The PDK used here is ASAP7 with modified .lib files: the timing, capacitance and power values were changed, while the .lef, .gds and wire RC files are unchanged. All results below are for the modified .lib, and differ from what the original PDK gives.

$ cat config.mk
export PLATFORM = asap7
export DESIGN_NAME = muldiv_unit
export DESIGN_NICKNAME = d
export VERILOG_FILES = /design/src/rtl/muldiv_unit.sv
export SDC_FILE = /design/constraint.sdc
export NUM_CORES = 1
export LEC_CHECK = 0
export BC_NLDM_LIB_FILES = /design/modified/asap7sc7p5t_AO_RVT_FF_nldm_211120.lib /design/modified/asap7sc7p5t_INVBUF_RVT_FF_nldm_220122.lib /design/modified/asap7sc7p5t_OA_RVT_FF_nldm_211120.lib /design/modified/asap7sc7p5t_SIMPLE_RVT_FF_nldm_211120.lib /design/modified/asap7sc7p5t_SEQ_RVT_FF_nldm_220123.lib
export BUFFER_PORTS_ARGS = -buffer_cell BUFx2_ASAP7_75t_R
export CAP_MARGIN = 20
export CORE_UTILIZATION = 60
export CORNER = BC
export DETAILED_ROUTE_END_ITERATION = 7
export PLACE_DENSITY = 0.8
export SETUP_SLACK_MARGIN = 30.0
export SLEW_MARGIN = 20
export SYNTH_ARGS = -nofsm -noshare
export SYNTH_HDL_FRONTEND = slang
export SYNTH_SLANG_ARGS = --single-unit
$ cat constraint.sdc
# times in ps, capacitances in fF
create_clock -name clk_i -period 795 [get_ports clk_i]
set_clock_uncertainty 15 [all_clocks]
set_input_delay 79.5 -clock clk_i [delete_from_list [all_inputs] [get_ports clk_i]]
set_output_delay 79.5 -clock clk_i [all_outputs]
set_load 1 [all_outputs]
$ cat src/rtl/muldiv_unit.sv
// Iterative radix-2 RV32M multiply/divide unit: 32 cycles per operation on
// operand magnitudes, sign fix-up on the last iteration, divide-by-zero fast path.
module muldiv_unit #(
  parameter int XLEN = 32
) (
  input  logic            clk_i,
  input  logic            rst_i,
  input  logic            start_i,
  input  logic [2:0]      op_i,
  input  logic [XLEN-1:0] srcA_i,
  input  logic [XLEN-1:0] srcB_i,
  output logic            busy_o,
  output logic            done_o,
  output logic [XLEN-1:0] result_o
);

  localparam logic [1:0] ST_IDLE = 2'd0;
  localparam logic [1:0] ST_CALC = 2'd1;
  localparam logic [1:0] ST_DONE = 2'd2;

  localparam logic [2:0] OP_MUL    = 3'b000;
  localparam logic [2:0] OP_MULH   = 3'b001;
  localparam logic [2:0] OP_MULHSU = 3'b010;
  localparam logic [2:0] OP_MULHU  = 3'b011;
  localparam logic [2:0] OP_DIV    = 3'b100;
  localparam logic [2:0] OP_DIVU   = 3'b101;
  localparam logic [2:0] OP_REM    = 3'b110;
  localparam logic [2:0] OP_REMU   = 3'b111;

  logic [1:0]      state_r;
  logic [4:0]      cnt_r;
  logic [2:0]      op_r;
  logic            neg_r;
  logic            rem_neg_r;
  logic [XLEN-1:0] hi_r;
  logic [XLEN-1:0] lo_r;
  logic [XLEN-1:0] opnd_r;
  logic            busy_r;
  logic            done_r;
  logic [XLEN-1:0] result_r;

  logic            signed_a_s;
  logic            signed_b_s;
  logic            a_neg_s;
  logic            b_neg_s;
  logic [XLEN-1:0] mag_a_s;
  logic [XLEN-1:0] mag_b_s;
  logic            div_zero_s;
  logic [XLEN-1:0] fast_res_s;

  logic [XLEN:0]   mul_sum_s;
  logic [XLEN:0]   div_shift_s;
  logic [XLEN+1:0] div_diff_s;
  logic            qbit_s;
  logic [XLEN-1:0] hi_nxt_s;
  logic [XLEN-1:0] lo_nxt_s;
  logic [2*XLEN-1:0] prod_s;
  logic [XLEN-1:0] quot_s;
  logic [XLEN-1:0] rem_s;
  logic [XLEN-1:0] final_res_s;

  // Operand classification and magnitude conversion at request capture.
  always_comb begin
    signed_a_s = (op_i == OP_MULH) || (op_i == OP_MULHSU) || (op_i == OP_DIV) || (op_i == OP_REM);
    signed_b_s = (op_i == OP_MULH) || (op_i == OP_DIV) || (op_i == OP_REM);
    a_neg_s    = signed_a_s & srcA_i[XLEN-1];
    b_neg_s    = signed_b_s & srcB_i[XLEN-1];
    if (a_neg_s) begin
      mag_a_s = ~srcA_i + 32'd1;
    end else begin
      mag_a_s = srcA_i;
    end
    if (b_neg_s) begin
      mag_b_s = ~srcB_i + 32'd1;
    end else begin
      mag_b_s = srcB_i;
    end
    div_zero_s = op_i[2] & (srcB_i == 32'd0);
    // REM/REMU have funct3 bit 1 set; they return the dividend on /0.
    if (op_i[1]) begin
      fast_res_s = srcA_i;
    end else begin
      fast_res_s = {XLEN{1'b1}};
    end
  end

  // One iteration: shift-add multiply (LSB first) or restoring divide (MSB first).
  always_comb begin
    mul_sum_s   = {1'b0, hi_r} + (lo_r[0] ? {1'b0, opnd_r} : 33'd0);
    div_shift_s = {hi_r, lo_r[XLEN-1]};
    div_diff_s  = {1'b0, div_shift_s} - {2'b00, opnd_r};
    qbit_s      = ~div_diff_s[XLEN+1];
    if (op_r[2]) begin
      lo_nxt_s = {lo_r[XLEN-2:0], qbit_s};
      if (qbit_s) begin
        hi_nxt_s = div_diff_s[XLEN-1:0];
      end else begin
        hi_nxt_s = div_shift_s[XLEN-1:0];
      end
    end else begin
      hi_nxt_s = mul_sum_s[XLEN:1];
      lo_nxt_s = {mul_sum_s[0], lo_r[XLEN-1:1]};
    end
  end

  // Sign fix-up and result selection applied on the final iteration.
  always_comb begin
    prod_s = {hi_nxt_s, lo_nxt_s};
    if (neg_r) begin
      prod_s = ~prod_s + 64'd1;
      quot_s = ~lo_nxt_s + 32'd1;
    end else begin
      quot_s = lo_nxt_s;
    end
    if (rem_neg_r) begin
      rem_s = ~hi_nxt_s + 32'd1;
    end else begin
      rem_s = hi_nxt_s;
    end
    case (op_r)
      OP_MUL:    final_res_s = prod_s[XLEN-1:0];
      OP_MULH,
      OP_MULHSU,
      OP_MULHU:  final_res_s = prod_s[2*XLEN-1:XLEN];
      OP_DIV,
      OP_DIVU:   final_res_s = quot_s;
      OP_REM,
      OP_REMU:   final_res_s = rem_s;
      default:   final_res_s = 32'd0;
    endcase
  end

  // Control FSM, datapath registers and registered outputs.
  always_ff @(posedge clk_i or negedge rst_i) begin
    if (!rst_i) begin
      state_r   <= ST_IDLE;
      cnt_r     <= 5'd0;
      op_r      <= 3'd0;
      neg_r     <= 1'b0;
      rem_neg_r <= 1'b0;
      hi_r      <= 32'd0;
      lo_r      <= 32'd0;
      opnd_r    <= 32'd0;
      busy_r    <= 1'b0;
      done_r    <= 1'b0;
      result_r  <= 32'd0;
    end else begin
      case (state_r)
        ST_IDLE: begin
          done_r <= 1'b0;
          if (start_i) begin
            op_r      <= op_i;
            neg_r     <= a_neg_s ^ b_neg_s;
            rem_neg_r <= a_neg_s;
            cnt_r     <= 5'd0;
            hi_r      <= 32'd0;
            if (div_zero_s) begin
              state_r  <= ST_DONE;
              done_r   <= 1'b1;
              result_r <= fast_res_s;
            end else begin
              state_r <= ST_CALC;
              busy_r  <= 1'b1;
              // Multiply keeps the multiplier in lo; divide shifts the dividend out of lo.
              if (op_i[2]) begin
                lo_r   <= mag_a_s;
                opnd_r <= mag_b_s;
              end else begin
                lo_r   <= mag_b_s;
                opnd_r <= mag_a_s;
              end
            end
          end
        end
        ST_CALC: begin
          hi_r  <= hi_nxt_s;
          lo_r  <= lo_nxt_s;
          cnt_r <= cnt_r + 5'd1;
          if (cnt_r == 5'd31) begin
            state_r  <= ST_DONE;
            busy_r   <= 1'b0;
            done_r   <= 1'b1;
            result_r <= final_res_s;
          end
        end
        ST_DONE: begin
          state_r <= ST_IDLE;
          done_r  <= 1'b0;
        end
        default: begin
          state_r <= ST_IDLE;
          busy_r  <= 1'b0;
          done_r  <= 1'b0;
        end
      endcase
    end
  end

  assign busy_o   = busy_r;
  assign done_o   = done_r;
  assign result_o = result_r;

endmodule

$ cat asap7_excerpts/config.mk
# Excerpt of asap7/config.mk
# A value set with ?= is a default, which the design's own settings replace.
export DONT_USE_CELLS          = *x1p*_ASAP7* *xp*_ASAP7*
export DONT_USE_CELLS          += SDF* ICG*
export IO_PLACER_H             ?= M4
export IO_PLACER_V             ?= M5
export PLACE_DENSITY ?= 0.60
export MIN_ROUTING_LAYER       ?= M2
export MIN_CLK_ROUTING_LAYER   ?= M4
export MAX_ROUTING_LAYER       ?= M7
$ cat asap7_excerpts/tech.lef
# Excerpt of asap7/lef/asap7_tech_1x_201209.lef
LAYER M1
  TYPE ROUTING ;
  DIRECTION VERTICAL ;
  PITCH 0.036 ;
  WIDTH 0.018 ;
END M1
LAYER M2
  TYPE ROUTING ;
  DIRECTION HORIZONTAL ;
  WIDTH 0.018 ;
  PITCH 0.045 0.036 ;
END M2
LAYER M3
  TYPE ROUTING ;
  DIRECTION VERTICAL ;
  PITCH 0.036 ;
  WIDTH 0.018 ;
END M3
LAYER M4
  TYPE ROUTING ;
  DIRECTION HORIZONTAL ;
  PITCH 0.048 ;
  WIDTH 0.024 ;
END M4
LAYER M5
  TYPE ROUTING ;
  DIRECTION VERTICAL ;
  PITCH 0.048 ;
  WIDTH 0.024 ;
END M5
LAYER M6
  TYPE ROUTING ;
  DIRECTION HORIZONTAL ;
  PITCH 0.064 ;
  WIDTH 0.032 ;
END M6
LAYER M7
  TYPE ROUTING ;
  DIRECTION VERTICAL ;
  PITCH 0.064 ;
  WIDTH 0.032 ;
  TYPE ROUTING ;
  DIRECTION VERTICAL ;
END M7
# Excerpt of asap7/lef/asap7sc7p5t_28_R_1x_220121a.lef
SITE asap7sc7p5t
  CLASS CORE ;
  SIZE 0.054 BY 0.270 ;
END asap7sc7p5t
$ cat asap7_excerpts/setRC.tcl
# Excerpt of asap7/setRC.tcl
# Resistance in kohm and capacitance in fF, per um of wire. Final timing uses extracted values instead.
set_layer_rc -layer M2 -resistance 4.62311E-02 -capacitance 1.84542E-01
set_layer_rc -layer M3 -resistance 3.63251E-02 -capacitance 1.53955E-01
set_layer_rc -layer M4 -resistance 2.03083E-02 -capacitance 1.89434E-01
set_layer_rc -layer M5 -resistance 1.93005E-02 -capacitance 1.71593E-01
set_layer_rc -layer M6 -resistance 1.18619E-02 -capacitance 1.76146E-01
set_layer_rc -layer M7 -resistance 1.25311E-02 -capacitance 1.47030E-01
set_wire_rc -signal -resistance 3.23151E-02 -capacitance 1.73323E-01
set_wire_rc -clock -resistance 5.13971E-02 -capacitance 1.44549E-01
$ cat asap7_excerpts/modified/cells.lib
/* Modified .lib (not the original ASAP7 values) */
/* Excerpt of the modified library that the flow read. It holds, for a selection of cell families,
   the type with the most total area after synthesis of run 1. It also covers part of the worst
   setup path after layout of run 1. Delay tables are given for some arcs of that path, cut to the
   rows and columns near its slews and loads. Of an arc's conditions, only those that set its delay
   on the path are kept. Further tables are examples, with their first few index points only. All
   files have the units and conditions of the first. Other cells, attributes and tables are omitted.
   */
/* /design/modified/asap7sc7p5t_AO_RVT_FF_nldm_211120.lib (modified) */
library (asap7sc7p5t_AO_RVT_FF_nldm_211120) {
  delay_model : table_lookup;
  capacitive_load_unit (1,ff);
  leakage_power_unit : "1pW";
  time_unit : "1ps";
  voltage_unit : "1V";
  nom_voltage : 0.77;
  lu_table_template (delay_template_7x7_x1) {
    variable_1 : input_net_transition;
    variable_2 : total_output_net_capacitance;
  }
  power_lut_template (power_template_7x7_x1) {
    variable_1 : input_transition_time;
    variable_2 : total_output_net_capacitance;
  }
  cell (AO21x1_ASAP7_75t_R) {
    area : 0.08748;
    leakage_power () {
      value : 199.297;
    }
    pin (Y) {
      direction : output;
      function : "(A1 * A2) + (B)";
      internal_power () {
        related_pin : "B";
        when : "(!A1 * !A2)";
        rise_power (power_template_7x7_x1) {
          index_1 ("5, 10, 20");
          index_2 ("0.72, 1.44, 2.88");
          values ( \
            "0.109615, 0.114772, 0.119244", \
            "0.104352, 0.108596, 0.113224", \
            "0.10127, 0.105117, 0.110005" \
          );
        }
      }
    }
    pin (A1) {
      direction : input;
      capacitance : 0.669609;
    }
    pin (A2) {
      direction : input;
      capacitance : 0.684907;
    }
    pin (B) {
      direction : input;
      capacitance : 0.68522;
    }
  }
  cell (AO31x2_ASAP7_75t_R) {
    area : 0.23328;
    pin (Y) {
      direction : output;
      function : "(A1 * A2 * A3) + (B)";
      timing () {
        related_pin : "A2";
        timing_sense : positive_unate;
        timing_type : combinational;
        cell_rise (delay_template_7x7_x1) {
          index_1 ("20, 40");
          index_2 ("1.44, 2.88");
          values ( \
            "16.4191, 18.6966", \
            "18.8691, 21.1585" \
          );
        }
      }
    }
    pin (A1) {
      direction : input;
      capacitance : 1.33554;
    }
    pin (A2) {
      direction : input;
      capacitance : 1.25028;
    }
    pin (A3) {
      direction : input;
      capacitance : 1.23941;
    }
    pin (B) {
      direction : input;
      capacitance : 1.07565;
    }
  }
}
/* /design/modified/asap7sc7p5t_INVBUF_RVT_FF_nldm_220122.lib (modified) */
library (asap7sc7p5t_INVBUF_RVT_FF_nldm_211120) {
  lu_table_template (delay_template_7x7_x1) {
    variable_1 : input_net_transition;
    variable_2 : total_output_net_capacitance;
  }
  cell (BUFx2_ASAP7_75t_R) {
    area : 0.0729;
    leakage_power () {
      value : 117.421;
    }
    pin (Y) {
      direction : output;
      function : "A";
    }
    pin (A) {
      direction : input;
      capacitance : 0.571272;
    }
  }
  cell (BUFx3_ASAP7_75t_R) {
    area : 0.08748;
    pin (Y) {
      direction : output;
      function : "A";
      timing () {
        related_pin : "A";
        timing_sense : positive_unate;
        timing_type : combinational;
        cell_rise (delay_template_7x7_x1) {
          index_1 ("5, 10");
          index_2 ("23.04, 46.08");
          values ( \
            "28.2716, 46.4212", \
            "29.5974, 47.7443" \
          );
        }
      }
    }
    pin (A) {
      direction : input;
      capacitance : 0.686578;
    }
  }
  cell (INVx1_ASAP7_75t_R) {
    area : 0.04374;
    leakage_power () {
      value : 81.2143;
    }
    pin (Y) {
      direction : output;
      function : "!A";
      timing () {
        related_pin : "A";
        timing_sense : negative_unate;
        timing_type : combinational;
        cell_fall (delay_template_7x7_x1) {
          index_1 ("40, 80, 160");
          index_2 ("5.76, 11.52");
          values ( \
            "27.2499, 40.9069", \
            "35.6269, 53.035", \
            "45.8437, 69.4384" \
          );
        }
      }
    }
    pin (A) {
      direction : input;
      capacitance : 0.786273;
    }
  }
}
/* /design/modified/asap7sc7p5t_OA_RVT_FF_nldm_211120.lib (modified) */
library (asap7sc7p5t_OA_RVT_FF_nldm_211120) {
  lu_table_template (delay_template_7x7_x1) {
    variable_1 : input_net_transition;
    variable_2 : total_output_net_capacitance;
  }
  cell (OA211x2_ASAP7_75t_R) {
    area : 0.11664;
    leakage_power () {
      value : 266.984;
    }
    pin (Y) {
      direction : output;
      function : "(A1 * B * C) + (A2 * B * C)";
      timing () {
        related_pin : "B";
        timing_sense : positive_unate;
        timing_type : combinational;
        when : "(A1 * A2 * C)";
        cell_fall (delay_template_7x7_x1) {
          index_1 ("10, 20, 40, 80");
          index_2 ("1.44, 2.88, 5.76");
          values ( \
            "39.6456, 43.8439, 50.536", \
            "44.212, 48.4164, 55.1111", \
            "54.3738, 58.531, 65.2176", \
            "71.0773, 75.5554, 82.5691" \
          );
        }
      }
    }
    pin (A1) {
      direction : input;
      capacitance : 0.671046;
    }
    pin (A2) {
      direction : input;
      capacitance : 0.70732;
    }
    pin (B) {
      direction : input;
      capacitance : 0.541901;
    }
    pin (C) {
      direction : input;
      capacitance : 0.554604;
    }
  }
}
/* /design/modified/asap7sc7p5t_SIMPLE_RVT_FF_nldm_211120.lib (modified) */
library (asap7sc7p5t_SIMPLE_RVT_FF_nldm_250407) {
  lu_table_template (delay_template_7x7) {
    variable_1 : input_net_transition;
    variable_2 : total_output_net_capacitance;
  }
  power_lut_template (power_template_7x7) {
    variable_1 : input_transition_time;
    variable_2 : total_output_net_capacitance;
  }
  cell (AND2x2_ASAP7_75t_R) {
    area : 0.08748;
    cell_leakage_power : 230.302;
    leakage_power () {
      value : 230.302;
    }
    pin (Y) {
      direction : output;
      function : "(A * B)";
    }
    pin (A) {
      direction : input;
      capacitance : 0.52594;
    }
    pin (B) {
      direction : input;
      capacitance : 0.53662;
    }
  }
  cell (AND3x1_ASAP7_75t_R) {
    area : 0.08748;
    pin (Y) {
      direction : output;
      function : "(A * B * C)";
      timing () {
        related_pin : "B";
        timing_sense : positive_unate;
        timing_type : combinational;
        cell_rise (delay_template_7x7) {
          index_1 ("80, 160, 320");
          index_2 ("0.72, 1.44");
          values ( \
            "21.5107, 23.7534", \
            "26.0534, 28.442", \
            "32.2135, 34.9558" \
          );
        }
      }
    }
    pin (A) {
      direction : input;
      capacitance : 0.607589;
    }
    pin (B) {
      direction : input;
      capacitance : 0.569576;
    }
    pin (C) {
      direction : input;
      capacitance : 0.600238;
    }
  }
  cell (MAJx2_ASAP7_75t_R) {
    area : 0.13122;
    cell_leakage_power : 309.776;
    leakage_power () {
      value : 309.776;
    }
    pin (Y) {
      direction : output;
      function : "(A * B) + (A * C) + (B * C)";
      timing () {
        related_pin : "A";
        timing_sense : positive_unate;
        timing_type : combinational;
        cell_rise (delay_template_7x7) {
          index_1 ("5, 10");
          index_2 ("1.44, 2.88");
          values ( \
            "15.4061, 17.7897", \
            "16.7451, 19.125" \
          );
        }
      }
    }
    pin (A) {
      direction : input;
      capacitance : 0.81851;
    }
    pin (B) {
      direction : input;
      capacitance : 1.55087;
    }
    pin (C) {
      direction : input;
      capacitance : 1.33555;
    }
  }
  cell (NAND2x1_ASAP7_75t_R) {
    area : 0.08748;
    cell_leakage_power : 100.771;
    leakage_power () {
      value : 100.771;
    }
    pin (Y) {
      direction : output;
      function : "(!A) + (!B)";
      timing () {
        related_pin : "A";
        timing_sense : negative_unate;
        timing_type : combinational;
        cell_rise (delay_template_7x7) {
          index_1 ("5, 10");
          index_2 ("0.72, 1.44");
          values ( \
            "6.35905, 8.0009", \
            "7.70306, 9.35472" \
          );
        }
      }
    }
    pin (A) {
      direction : input;
      capacitance : 1.31636;
    }
    pin (B) {
      direction : input;
      capacitance : 1.31827;
    }
  }
  cell (NOR2x1_ASAP7_75t_R) {
    area : 0.08748;
    cell_leakage_power : 53.6713;
    leakage_power () {
      value : 53.6713;
    }
    pin (Y) {
      direction : output;
      function : "(!A * !B)";
      timing () {
        related_pin : "A";
        timing_sense : negative_unate;
        timing_type : combinational;
        cell_rise (delay_template_7x7) {
          index_1 ("5, 10");
          index_2 ("0.72, 1.44");
          values ( \
            "6.79579, 8.68784", \
            "8.01646, 9.9689" \
          );
        }
      }
    }
    pin (A) {
      direction : input;
      capacitance : 1.01318;
    }
    pin (B) {
      direction : input;
      capacitance : 1.0269;
    }
  }
  cell (OR3x1_ASAP7_75t_R) {
    area : 0.08748;
    cell_leakage_power : 163.815;
    leakage_power () {
      value : 163.815;
    }
    pin (Y) {
      direction : output;
      function : "(A) + (B) + (C)";
      timing () {
        related_pin : "B";
        timing_sense : positive_unate;
        timing_type : combinational;
        cell_rise (delay_template_7x7) {
          index_1 ("40, 80");
          index_2 ("0.72, 1.44, 2.88");
          values ( \
            "17.3508, 19.5303, 23.6028", \
            "20.7851, 23.039, 27.1055" \
          );
        }
      }
    }
    pin (A) {
      direction : input;
      capacitance : 0.699454;
    }
    pin (B) {
      direction : input;
      capacitance : 0.65611;
    }
    pin (C) {
      direction : input;
      capacitance : 0.691507;
    }
  }
  cell (TIEHIx1_ASAP7_75t_R) {
    area : 0.04374;
    cell_leakage_power : 1.11565;
    leakage_power () {
      value : 1.11565;
    }
    pin (H) {
      direction : output;
      function : "1";
    }
  }
  cell (XNOR2x2_ASAP7_75t_R) {
    area : 0.16038;
    cell_leakage_power : 287.119;
    leakage_power () {
      value : 287.119;
    }
    pin (Y) {
      direction : output;
      function : "(A * B) + (!A * !B)";
      timing () {
        related_pin : "B";
        timing_sense : negative_unate;
        timing_type : combinational;
        when : "!A";
        cell_fall (delay_template_7x7) {
          index_1 ("5, 10, 20");
          index_2 ("1.44, 2.88");
          values ( \
            "19.1568, 21.1807", \
            "20.0929, 22.1128", \
            "21.5829, 23.6038" \
          );
        }
      }
      internal_power () {
        related_pin : "B";
        rise_power (power_template_7x7) {
          index_1 ("5, 10, 20");
          index_2 ("1.44, 2.88");
          values ( \
            "1.25563, 1.27545", \
            "1.24364, 1.26227", \
            "1.23637, 1.25537" \
          );
        }
      }
    }
    pin (A) {
      direction : input;
      capacitance : 1.02813;
    }
    pin (B) {
      direction : input;
      capacitance : 0.963623;
    }
  }
}
/* /design/modified/asap7sc7p5t_SEQ_RVT_FF_nldm_220123.lib (modified) */
library (asap7sc7p5t_SEQ_RVT_FF_nldm_220123) {
  lu_table_template (delay_template_7x7) {
    variable_1 : input_net_transition;
    variable_2 : total_output_net_capacitance;
  }
  power_lut_template (passive_power_template_7x1) {
    variable_1 : input_transition_time;
  }
  cell (DFFASRHQNx1_ASAP7_75t_R) {
    area : 0.37908;
    leakage_power () {
      value : 232.619;
    }
    pin (QN) {
      direction : output;
      function : "IQN";
      timing () {
        related_pin : "CLK";
        timing_sense : non_unate;
        timing_type : rising_edge;
        cell_rise (delay_template_7x7) {
          index_1 ("5, 10");
          index_2 ("11.52, 23.04, 46.08");
          values ( \
            "74.6198, 106.327, 168.618", \
            "76.2297, 107.869, 170.404" \
          );
        }
      }
    }
    pin (CLK) {
      direction : input;
      capacitance : 0.508184;
      internal_power () {
        when : "(!D * !RESETN * !SETN * !QN)";
        rise_power (passive_power_template_7x1) {
          index_1 ("5, 10, 20");
          values ( \
            "0.31443, 0.30988, 0.305474" \
          );
        }
      }
    }
    pin (D) {
      direction : input;
      capacitance : 0.629663;
    }
    pin (RESETN) {
      direction : input;
      capacitance : 0.810938;
    }
    pin (SETN) {
      direction : input;
      capacitance : 1.1761;
    }
    ff (IQN,IQNN) {
      clear : "!SETN";
      clocked_on : "CLK";
      next_state : "!D";
      preset : "!RESETN";
    }
  }
}
The following results are with the modified .lib, not the original.
Cells and area after synthesis of run 1, for the excerpt's cell types --
Instances and area:
- DFFASRHQNx1 | number 142, area of all instances 53.829 µm²
- XNOR2x2 | number 165, area of all instances 26.463 µm²
- AO21x1 | number 261, area of all instances 22.832 µm²
- OA211x2 | number 164, area of all instances 19.129 µm²
- AND2x2 | number 208, area of all instances 18.196 µm²
- BUFx2 | number 203, area of all instances 14.799 µm²
- NAND2x1 | number 140, area of all instances 12.247 µm²
- AND3x1 | number 120, area of all instances 10.498 µm²
- NOR2x1 | number 89, area of all instances 7.786 µm²
- OR3x1 | number 87, area of all instances 7.611 µm²
- AO31x2 | number 30, area of all instances 6.998 µm²
- INVx1 | number 149, area of all instances 6.517 µm²
- MAJx2 | number 21, area of all instances 2.756 µm²
- BUFx3 | number 3, area of all instances 0.262 µm²
- TIEHIx1 | number 1, area of all instances 0.044 µm²
- other types (32) | number 767, area of all instances 98.050 µm²
- total | number 2550, area of all instances 308.017 µm²

Slew, load and delay along the final worst setup path of run 1 --
With extracted wires. A load is pins plus wire; the timer also models wire resistance, so a delay can differ from the table's value at that load.
Start of the path: kind reg-to-reg, clock arrival at the launching flip-flop 53.4 ps
Arc by arc:
- DFFASRHQNx1 | arc CLK to QN, edges rise to rise, input wire delay 0.0 ps, input slew 9.2 ps, load capacitance 14.20 fF, cell delay 82.3 ps
- INVx1 | arc A to Y, edges rise to fall, input wire delay 2.3 ps, input slew 98.4 ps, load capacitance 5.90 fF, cell delay 38.2 ps
- OA211x2 | arc B to Y, edges fall to fall, input wire delay 0.8 ps, input slew 50.7 ps, load capacitance 0.79 fF, cell delay 56.9 ps
- OA211x2 | arc A2 to Y, edges fall to fall, input wire delay 0.1 ps, input slew 16.0 ps, load capacitance 1.77 fF, cell delay 37.9 ps
- OA211x2 | arc A2 to Y, edges fall to fall, input wire delay 0.2 ps, input slew 17.5 ps, load capacitance 4.83 fF, cell delay 45.9 ps
- OAI21x1 | arc A1 to Y, edges fall to rise, input wire delay 0.7 ps, input slew 30.2 ps, load capacitance 11.29 fF, cell delay 60.8 ps
- AND3x1 | arc B to Y, edges rise to rise, input wire delay 3.3 ps, input slew 110.0 ps, load capacitance 0.73 fF, cell delay 23.2 ps
- BUFx3 | arc A to Y, edges rise to rise, input wire delay 0.1 ps, input slew 8.9 ps, load capacitance 28.99 fF, cell delay 29.3 ps
- OR3x1 | arc B to Y, edges rise to rise, input wire delay 2.7 ps, input slew 60.1 ps, load capacitance 0.79 fF, cell delay 19.3 ps
- OA211x2 | arc C to Y, edges rise to rise, input wire delay 0.1 ps, input slew 11.3 ps, load capacitance 8.04 fF, cell delay 46.3 ps
- OA211x2 | arc C to Y, edges rise to rise, input wire delay 1.3 ps, input slew 46.5 ps, load capacitance 5.85 fF, cell delay 47.6 ps
- AND5x1 | arc C to Y, edges rise to rise, input wire delay 0.8 ps, input slew 35.4 ps, load capacitance 5.60 fF, cell delay 37.6 ps
- AO31x2 | arc A2 to Y, edges rise to rise, input wire delay 0.4 ps, input slew 33.9 ps, load capacitance 1.14 fF, cell delay 17.6 ps
- XNOR2x2 | arc B to Y, edges rise to fall, input wire delay 0.1 ps, input slew 10.8 ps, load capacitance 1.10 fF, cell delay 19.7 ps
- OA22x2 | arc B1 to Y, edges fall to fall, input wire delay 0.1 ps, input slew 6.2 ps, load capacitance 0.74 fF, cell delay 26.2 ps
- OA211x2 | arc B to Y, edges fall to fall, input wire delay 0.1 ps, input slew 13.7 ps, load capacitance 0.85 fF, cell delay 39.6 ps
- OR2x2 | arc A to Y, edges fall to fall, input wire delay 0.1 ps, input slew 14.0 ps, load capacitance 0.73 fF, cell delay 18.0 ps
At the end point: arrival time 712.9 ps, required time 827.7 ps, path slack 114.8 ps

The following results are with the modified .lib, not the original.
==> results of run 1 <==
-- logic make-up (layout without fill, tap and decap cells) --
| logic type | after synthesis | after routing | synth area share, % |
|---|---|---|---|
| buffers and inverters | 360 | 307 | 7.19 |
| AO/OA/AOI/OAI | 923 | 923 | 35.6 |
| AND/OR/NAND/NOR | 842 | 842 | 25.2 |
| other | 1 | 142 | 0.0142 |
| flip-flops | 142 | 142 | 17.5 |
| XOR/XNOR | 259 | 259 | 13.5 |
| adder cells (fa/ha/maj) | 23 | 23 | 1.03 |
-- worst reg2reg max path, stage delays in order (launching register included) --
cell         delay [ps]
DFFASRHQNx1          82
INVx1                41
OA211x2              58
OA211x2              38
OA211x2              46
OAI21x1              61
AND3x1               26
BUFx3                29
OR3x1                22
OA211x2              46
OA211x2              49
AND5x1               38
AO31x2               18
XNOR2x2              20
OA22x2               26
OA211x2              40
OR2x2                18
-- power breakdown --
part / total (µW) / internal (µW) / switching [µW]
clock network: 305 / 170 / 136
registers: 737 / 439 / 298
logic: 3840 / 1680 / 2160
total: 4880 / 2290 / 2590
-- per-stage QoR --
| step | setup slack, ps | instances | util (%) | hold slack (ps) |
|---|---|---|---|---|
| detailed placement | 125 | 2771 | 61.8 | 26.2 |
| global route | 108 | 2804 | 63.3 | 11.6 |
| global placement | 129 | 2770 | 61.7 | 25.6 |
| floorplan | 175 | 2691 | - | 23.8 |
| CTS | 128 | 2802 | 63.1 | 10.3 |
| finish | 115 | 2804 | 63.3 | 12.3 |
-- state kept, by name, summed over array words and instances, names as in the netlist --
register	cells
opnd_r	32
lo_r	32
neg_r	1
op_r	3
busy_o	1
cnt_r	5
rem_neg_r	1
state_r	2
result_o	32
hi_r	32
done_o	1
-- placed cells by master, fill, tap and decap left out, types with 61 or more instances in the layout --
master / instances
XNOR2x2: 165
AND3x1: 120
NAND2x1: 139
OA211x2: 164
DFFASRHQNx1: 142
INVx1: 147
AO21x1: 261
BUFx2: 105
AND4x1: 61
NOR2x1: 89
AND2x2: 208
XOR2x2: 94
OA21x2: 112
OR3x1: 87
AOI21x1: 64
TIEHIx1: 142
-- layout make-up --
| type | instances | area, µm² |
|---|---|---|
| clock inverter | 9 | 0.642 |
| tie | 142 | 6.21 |
| clock buffer | 22 | 6.17 |
| tap | 166 | 4.84 |
| timing repair buffer | 126 | 10.4 |
| inverter | 150 | 6.60 |
| multi-input combinational | 2047 | 232 |
| fill | 2625 | 186 |
| sequential | 142 | 53.8 |
-- worst paths after layout --
kind,from,slack [ps],to
setup reg to reg,hi_r[8],115,result_o[20]
max in group asynchronous,rst_i,646,opnd_r[10]
setup / recovery,hi_r[8],115,result_o[20]
hold / removal,rst_i,12,lo_r[30]
min in group clk_i,op_i[0],22,op_r[0]
hold reg to reg,lo_r[20],27,lo_r[20]
-- routing by layer --
| layer | GRT usage [%] | vias to the layer above |
|---|---|---|
| M1 | - | 9297 |
| M2 | 37.9 | 14520 |
| M3 | 35.4 | 2822 |
| M4 | 5.26 | 234 |
| M5 | 3.80 | 4 |
| M6 | 0 | 0 |
| M7 | 0 | - |
==> results list, run 1 <==
- In this run the cell area of the synthesized design comes to 308 µm².
* Overall power after layout: 4880 µW
* TritonCTS buffer count: 17
- Hold bufs inserted after CTS: 0
- Static leakage: 0.406 µW
- Reported max-cap violation count: 0
- STA classifies the critical path endpoint as a register.
* Number of cells on the worst reg-to-reg path: 16
- For this block, the via count after detailed routing is 26877.
- Cell with the most instances on the worst path: OA211x2
- Most common cell in the netlist: AO21x1
* Number of nets with antenna violations after routing: 0
- After clock tree synthesis, the setup repair step added 0 buffers.
- Class of the most critical setup path: reg -> reg
* Area growth, synth to finish: 4.14%
* Die Ht: around 25 µm
- Initial DRC Count: approximately 870
- Final wirelength: 8900 µm
* Cell taking the most area after synthesis: DFFASRHQNx1
- For this run, the slowest stage of the critical path takes 82 ps.
- 0 antenna diodes ended up in the layout.
* Core ar.: 507 µm²
* Area of all placed cells without fillers: 321 µm²
- Summing all placed instances gives a cell area of 313 µm².
- Yosys cell types: 47
- Most area-consuming cells after synthesis: DFFASRHQNx1, XNOR2x2, AO21x1, OA211x2, AND2x2
- The tightest min-delay check is of the in -> async type.
- Fraction of final layout cells sized beyond drive strength 1: 39.8%
- IR analysis of the VDD net gives a maximum drop of 4.64 mV.
* GRT Total Usage: 16.9%
* Clock Sink Count: 142
* Initial Utilization: 60.7%
- Clock transition at the registers of the reported paths: around 10 ps
* Buffers plus inverters on the worst setup path: 2
- Average wire per cell in the routed design: 3.17 µm
* Root buffer cell: BUFx8
- After detailed routing, the M3 layer carries 4430 µm of wire.
- The final count of pins violating max slew was 0.
* TritonCTS clock tree: done
- Setup repair after global routing left no endpoint under its margin.
* Critical path depth: 16
* Max Clock Freq: 1470 MHz
- Final period demand of the worst path: 680 ps
- Main synth FF type: DFFASRHQNx1
- Gates resized during post-CTS repair numbered 0.
- Crit-path max FO: 28
- Final weighted congestion of routability-driven global placement: roughly 0.61
- Global-route wire length before repair: 13100 µm
- Headroom to the max-slew limit came out at between 3 and 4%.
- The H-tree was split into 4 levels.
* M4 WL: 1530 µm
- Top Layer Used: M6
- During placement, the flow inserted port buffers numbering 103.
* Synth warn: 1
- NumNets Final: 2698
* Vias per Instance: 9.59
- After layout, the worst path uses between 80% and 90% of the clock period.
- Outcome: finished clean
- Synthesis inferred 142 register bits.
- For this design, the slowest cell found on the critical path is DFFASRHQNx1.
- Largest buffer count on any clock path: 2
* Share of flip-flops with an asynchronous set or reset: 100%
* DRC errors left: 0
- Critical path data arrival time: 713 ps
- Clock latency reported for the late side of the worst-skew pair: 58 ps
- At the pin with the least slew margin, the transition time is around 310 ps.
* Fraction of synthesized cell area taken by the top area cell type: 17.5%
- Crit path required time: about 830 ps
* Die Wd: 24.7 µm
* Kind of cell adding the most delay to the critical path: compound AO/OA/AOI/OAI gates
* Fraction of the yosys area taken by sequential cells: 17.5%
* Crit path launch type: register
- The final hold violation count is 0.
- Leftover overflow at the end of global routing: 0
* Wire length on M2: 2640 µm
- A synthesized cell averages ~0.12 µm².
- Pin placement for this block handled 104 I/O pins.
- Number of standard cells after synthesis: around 2600
* Maximum number of pins on one net before global-route repair: 109
- The signal on the critical path passes through INVx1, OA211x2, OA211x2, OA211x2, OAI21x1, AND3x1, BUFx3, OR3x1, OA211x2, OA211x2, AND5x1, AO31x2, XNOR2x2, OA22x2, OA211x2, OR2x2.
* Number of placement rows: 83
- The commonest cells after synthesis are AO21x1, AND2x2, BUFx2.
- The wire-length estimate of the detail-placed layout is 6810 µm.
- Power Density: 15200 nW/µm²
- Full die area: 608 µm²
- Setup violations remaining at the end of the flow were counted as 0.
- Vias in the first global route: 23002
- First drt pass iteration count: 5
* Setup tns final: 0 ps
Note: power is estimated with default switching activity, not from simulation.
==> inputs of run 2 (changes only) <==
- CORE_ASPECT_RATIO: unset -> 0.6
- PLACE_DENSITY: 0.8 -> 0.79
The following results are with the modified .lib, not the original.
==> run 2 against run 1 <==
Clock power increased by 15%; core utilization grew 0.56 points; global-route usage increased by 0.70 points; setup slack worse by 5.1 ps; register-to-register slack lost 5 ps.
==> results list, run 2 (synthesized netlist as in run 1, its figures left out) <==
* Hold Fails Final Rpt: 0 (unchanged)
* Root buffer cell: BUFx8
* NumNets Final: 2703 (+0.19%)
* Reported max-cap violation count: 0 (unchanged)
- In this run the critical register-to-register path is captured at result_o[20].
- First drt pass iteration count: 7 (+2)
- Setup crit end kind: register
- Clock latency reported for the late side of the worst-skew pair: 56 ps (about the same)
- Buffers plus inverters on the worst setup path: 3 (+1)
- M4 WL: 2080 µm (+36%)
- In this run the critical register-to-register path is launched from hi_r[8].
- Leftover overflow at the end of global routing: 0 (unchanged)
* Largest buffer count on any clock path: 2 (unchanged)
- The total via count after detailed routing is 27800 (+3.4%).
- Compared with the post-synthesis result, the final layout area differs by 4.60%.
- The post-detailed-placement cell area is 313 µm² (about the same).
- Crit-path slowest cell: DFFASRHQNx1
- Final max-slew violation count: 0 (unchanged)
- The initial cell density of the core was 61.0% (+0.27 points).
- The die span in x came to 31.3 µm (+27%).
- The number of design-rule violations left by the first detailed-router iteration came to 885 (+2.3%).
* Number of placement rows: 64 (-23%)
* Crit path launch type: register
* Full die area: 611 µm² (+0.49%)
* I/O pin total: 104 (unchanged)
- Cell with the most instances on the worst path: OA211x2
* Average wire per cell in the routed design: 3.31 µm (+4.5%)
- The antenna diode count was 0 (unchanged).
* Stage delay of the slowest cell on the critical path: 86 ps (+3 ps)
- Buffers added on ports: 103 (unchanged)
* Worst-case headroom to the max-slew limit: 21.7% (+19 points)
- Setup repair after global routing left no endpoint under its margin.
* Number of nets with antenna violations after routing: 0 (unchanged)
* Critical path data arrival time: 717 ps (+4 ps)
- The share of cells above drive strength 1 is 39.9% (+0.14 points).
- Hold bufs inserted after CTS: 0 (unchanged)
- The worst-case register-to-register setup slack came to 110 ps (-5 ps).
- The overall die height came to 19.6 µm (-21%).
* Fin Hold WS: 10.6 ps (-1.70 ps)
- The kind of cell with the highest combined delay along the critical path is compound AO/OA/AOI/OAI gates.
- The flow ran to the end, and the final reports show no timing, DRC or antenna violations.
- The pin count of the biggest net entering global routing was 117 (+7.3%).
- The fmax is 1460 MHz (-0.74%).
- DRC errors left: 0 (unchanged)
- Global-route wire length before repair: 13400 µm (+2.6%)
- Post-route clock period utilization: 86.2% (+0.64 points)
- Commonest non-fill, non-tap cells in the layout: AO21x1, AND2x2, XNOR2x2
- The number of global-route vias before repair was 22612 (-1.7%).
- The wire length on M3 came to 3970 µm (-10%).
- Final period demand of the worst path: 685 ps (+5.08 ps)
- TritonCTS buffer count: 17 (unchanged)
* Final wirelength: 9300 µm (+4.5%)
* Final setup vio count: 0 (unchanged)
- The aggregate global-route resource usage came to 17.7% (+0.70 points).
* Crit path required time: 826 ps (about the same)
- Static leakage: 0.408 µW (+0.54%)
- The worst-path maximum fanout came to 19 (-32%).
- Class of the tightest hold or removal check: in -> async
- Sum of net half-perimeters after detailed placement: 7070 µm (+3.8%)
* Area of all placed cells without fillers: 322 µm² (+0.44%)
* Wire length on M2: 3040 µm (+15%)
- The detailed-route vias per instance came to 9.91 (+3.4%).
- The maximum level of the CTS H-tree came to 4 (unchanged).
* TritonCTS clock tree: done
* Most common cell after layout, fill and taps aside: AO21x1
- Highest ir drop seen on vdd: 4.78 mV (+3.2%)
* Transition time of the tightest slew-check pin: 251 ps (-59.5 ps)
- By startpoint and endpoint, the worst setup path is classified as reg -> reg.
- The worst-case reg-to-reg path depth came to 17 (+1).
- The number of gates given a new drive strength after cts was 0 (unchanged).
- Critical path, cell by cell: INVx1, OA211x2, OA211x2, OA211x2, OAI21x1, BUFx3, AND3x1, BUFx3, OR3x1, OA211x2, OA211x2, AND5x1, AO31x2, XNOR2x2, OA22x2, OA211x2, OR2x2
* Setup tns final: 0 ps (unchanged)
- Core ar.: 505 µm² (-0.44%)
* Final weighted congestion of routability-driven global placement: 0.680 (+11%)
- Final Util: 63.8% (+0.56 points)
- The number of sinks on the clock net came to 142 (unchanged).
- Setup Buffers After CTS: 0 (unchanged)
- The power density of the placed cells was 15400 nW/µm² (+0.96%).
- Clock transition at the registers of the reported paths: 10 ps (about the same)
==> run 2: stage by stage <==
stage                     total power (µW)  std cells  worst slack, ps
after global routing                  5040       2805              108
after global placement                4440       2771              100
after detailed placement              4470       2771             95.6
after CTS                             4840       2803              128
after floorplan                       4020       2691              175
final                                 4950       2805              110
==> run 2: cell type report <==
cell class | count | area (µm²)
Tie cell | 142 | 6.21
Clock inverter | 6 | 0.467
Clock buffer | 26 | 7.58
Inverter | 150 | 6.60
Timing Repair Buffer | 131 | 10.7
Tap cell | 161 | 4.69
Fill cell | 2581 | 183
Multi-Input combinational cell | 2047 | 232
Sequential cell | 142 | 53.8
==> run 2: routing by layer <==
| layer | GRT usage [%] | vias up | share of wire, % |
|---|---|---|---|
| M2 | 45.7 | 14895 | 33 |
| M4 | 8.20 | 230 | 22 |
| M6 | 0.352 | 0 | 0.26 |
| M5 | 2.27 | 10 | 1.9 |
| M3 | 30.6 | 3357 | 43 |
| M7 | 0 | - | 0 |
| M1 | - | 9308 | - |
==> run 2: worst max path at each step <==
stage,from,endpoint,cells past startpoint
2_1_floorplan,lo_r[0],result_o[24],22
3_3_place_gp,srcB_i[3],result_o[31],17
3_5_place_dp,srcB_i[3],result_o[31],17
4_1_cts,hi_r[8],result_o[20],17
5_1_grt,hi_r[8],result_o[20],17
6_report,hi_r[8],result_o[20],17
==> run 2: power by group <==
| group | internal (µW) | switching (µW) | total [µW] | leakage, µW |
|---|---|---|---|---|
| combinational | 1680 | 2180 | 3860 | 0.377 |
| sequential | 439 | 302 | 741 | 0.0201 |
| clock | 206 | 145 | 350 | 0.0111 |
==> run 2: worst reg2reg max path, delay by kind of cell (launching register included) <==
family | cells | stage delay [ps]
flip-flops | 1 | 86
AND/OR/NAND/NOR | 4 | 116
buffers and inverters | 3 | 95
XOR/XNOR | 1 | 20
AO/OA/AOI/OAI | 9 | 344
==> inputs of run 3 (changes only) <==
- CORE_UTILIZATION: 60 -> 42
- MAX_ROUTING_LAYER: unset -> M5
- PLACE_DENSITY: 0.79 -> 0.59
- RECOVER_POWER: unset -> 25
The following results are with the modified .lib, not the original.
==> run 3 against run 2 <==
Flip-flop and latch count stayed put; final cell count grew 1.1%; clock power decreased by 8.9%; sequential share of layout area is essentially flat; global-route usage rose by 0.12 points; combinational power hardly changed; highest routed layer is now M5.
==> results list, run 3 (synthesized netlist as in run 1, its figures left out) <==
* Initial DRC Count: 740 (-16%)
- The share of cells above drive strength 1 is 39.9% (unchanged).
* Vias in the first global route: 22221 (-1.7%)
* Final weighted congestion of routability-driven global placement: 0.737 (+8.4%)
- The detailed-route vias per instance is 9.62 (-3.0%).
- The initial cell density of the core was 42.5% (-19 points).
- Core ar.: 725 µm² (+44%)
* Full die area: 849 µm² (+39%)
- Most common cell after layout, fill and taps aside: AO21x1
- GRT Total Usage: 17.8% (+0.12 points)
- Setup repair after global routing left no endpoint under its margin.
- DRC errors left: 0 (unchanged)
* Sum of net half-perimeters after detailed placement: 7740 µm (+9.4%)
* Number of placement rows: 77 (+20%)
- Crit-path max FO: 19 (unchanged)
* Post-route clock period utilization: 86.9% (+0.67 points)
- The tree is rooted in a BUFx8.
* Largest buffer count on any clock path: 2 (unchanged)
- The total internal power came to 2300 µW (-1.2%).
- Number of nets with antenna violations after routing: 0 (unchanged)
* Maximum number of pins on one net before global-route repair: 90 (-23%)
* Setup Buffers After CTS: 0 (unchanged)
- The post-detailed-routing wire length came to 9990 µm (+7.4%).
- The worst-case register-to-register setup slack is 104 ps (-5 ps).
- The maximum level of the CTS H-tree was 4 (unchanged).
* Part of the total power dissipated in the clock network: 6.5% (-0.6 points)
- Static leakage: 0.406 µW (-0.42%)
- Die Ht: 23.0 µm (+18%)
- First drt pass iteration count: 4 (-3)
- The first-pass GRT wire length was 14200 µm (+5.6%).
- Reported max-cap violation count: 0 (unchanged)
- Final setup vio count: 0 (unchanged)
* Reg2Reg Capture Point: result_o[25]
* Final max-slew violation count: 0 (unchanged)
- The post-layout minimum cycle time was 691 ps (+5.33 ps).
- The flow ran to the end, and the final reports show no timing, DRC or antenna violations.
- The total number of nets in the final design was 2704 (+0.037%).
* Placement Cell Area: 315 µm² (+0.33%)
* Class of the tightest hold or removal check: in -> async
* Area growth, synth to finish: 4.53% (about the same)
- The fmax came to 1450 MHz (-0.77%).
- The residual overflow from global routing came to 0 (unchanged).
* Transition time of the tightest slew-check pin: 280 ps (+29.1 ps)
- TritonCTS built the clock tree.
- Antenna diode instance count: 0 (unchanged)
- Worst-case headroom to the max-slew limit: 12.6% (-9.1 points)
- The final design area excluding fillers came to 322 µm² (about the same).
* Crit path launch type: register
- The worst-case reg-to-reg path depth is 16 (-1).
- The worst path arrival time is 714 ps (-2 ps).
* Class of the most critical setup path: reg -> reg
* Combinational fraction of design power: 78.8% (+0.9 points)
* Post-cts repair resize count: 0 (unchanged)
- Hold Fails Final Rpt: 0 (unchanged)
* I/O pin total: 104 (unchanged)
* Commonest non-fill, non-tap cells in the layout: AO21x1, AND2x2, XNOR2x2
- The power density of the placed cells came to 15300 nW/µm² (-0.31%).
- Setup tns final: 0 ps (unchanged)
- Average wire per cell in the routed design: 3.52 µm (+6.2%)
- The worst-case vdd ir drop was 4.11 mV (-14%).
* Setup crit end kind: register
* Crit path required time: 819 ps (-8 ps)
- The cts-stage hold buffer count came to 0 (unchanged).
- The number of sinks on the clock net came to 142 (unchanged).
* NetSw: 2630 µW (+0.32%)
- Buffers added on ports: 103 (unchanged)
* Die Wd: 37.0 µm (+18%)
- Number of vias in the routed layout: 27279 (-1.9%)
* TritonCTS buffer count: 17 (unchanged)
* Sequential power share: 14.7% (-0.3 points)
- Clock latency reported for the late side of the worst-skew pair: 61 ps (+4 ps)
* Clock transition at the registers of the reported paths: 10 ps (about the same)
- Switching share of total power: 53.4% (+0.37 points)
* Startpoint of the lowest-slack register-to-register path: hi_r[8]
-- run 3: layout make-up --
| cell class | instances | area, µm² |
|---|---|---|
| clock buffers | 24 | 6.65 |
| clock inverters | 7 | 0.496 |
| fillers | 3726 | 403 |
| inverters | 150 | 6.60 |
| multi-input cells | 2047 | 232 |
| flip-flops and latches | 142 | 53.8 |
| well taps | 193 | 5.63 |
| tie cells | 142 | 6.21 |
| repair buffers | 132 | 10.5 |
-- run 3: through the flow --
step                hold slack (ps)  setup WS (ps)  util (%)  std cells  total power (µW)
finish                         19.8            104      44.4       2837              4930
global route                   21.7           93.5      44.4       2837              5060
CTS                            11.8            118      44.4       2836              4850
detailed placement             25.4            107      43.4       2805              4520
global placement               25.4            112      43.4       2805              4500
floorplan                      23.8            175         -       2691              4020
-- run 3: power groups by stage --
stage	clock [µW]	combinational [µW]	sequential [µW]
after floorplan	0	3500	521
after global placement	0	3780	724
after detailed placement	0	3790	727
after CTS	320	3810	722
after global routing	330	3990	737
final	319	3880	726
-- run 3: critical path: stages, from the launching register on --
cell	delay, ps
DFFASRHQNx1	84
INVx1	37
OA211x2	57
OA211x2	39
OA211x2	47
OA21x2	34
OR3x1	53
BUFx3	34
OA21x2	41
AO32x1	32
OA31x2	45
AND2x2	20
AND4x1	16
OAI21x1	16
XOR2x2	20
OA221x2	42
OAI21x1	19
-- run 3: how the worst max path moves through the flow --
stage | to | cells after the start | slack, ps | start
after floorplan | result_o[24] | 22 | 175 | lo_r[0]
after global placement | result_o[20] | 18 | 112 | srcB_i[3]
after detailed placement | result_o[20] | 18 | 107 | srcB_i[3]
after CTS | result_o[25] | 16 | 118 | hi_r[8]
after global routing | result_o[25] | 16 | 94 | hi_r[8]
final | result_o[25] | 16 | 104 | hi_r[8]
-- run 3: per-layer routing --
layer,global-route usage [%],vias to the layer above,part of all wire [%],wire [µm]
M1,-,9309,-,-
M2,37.9,15258,42,4150
M3,22.6,2522,41,4050
M4,5.77,190,17,1660
M5,1.24,0,1.2,121
M6,-,0,0,0
M7,-,-,0,0
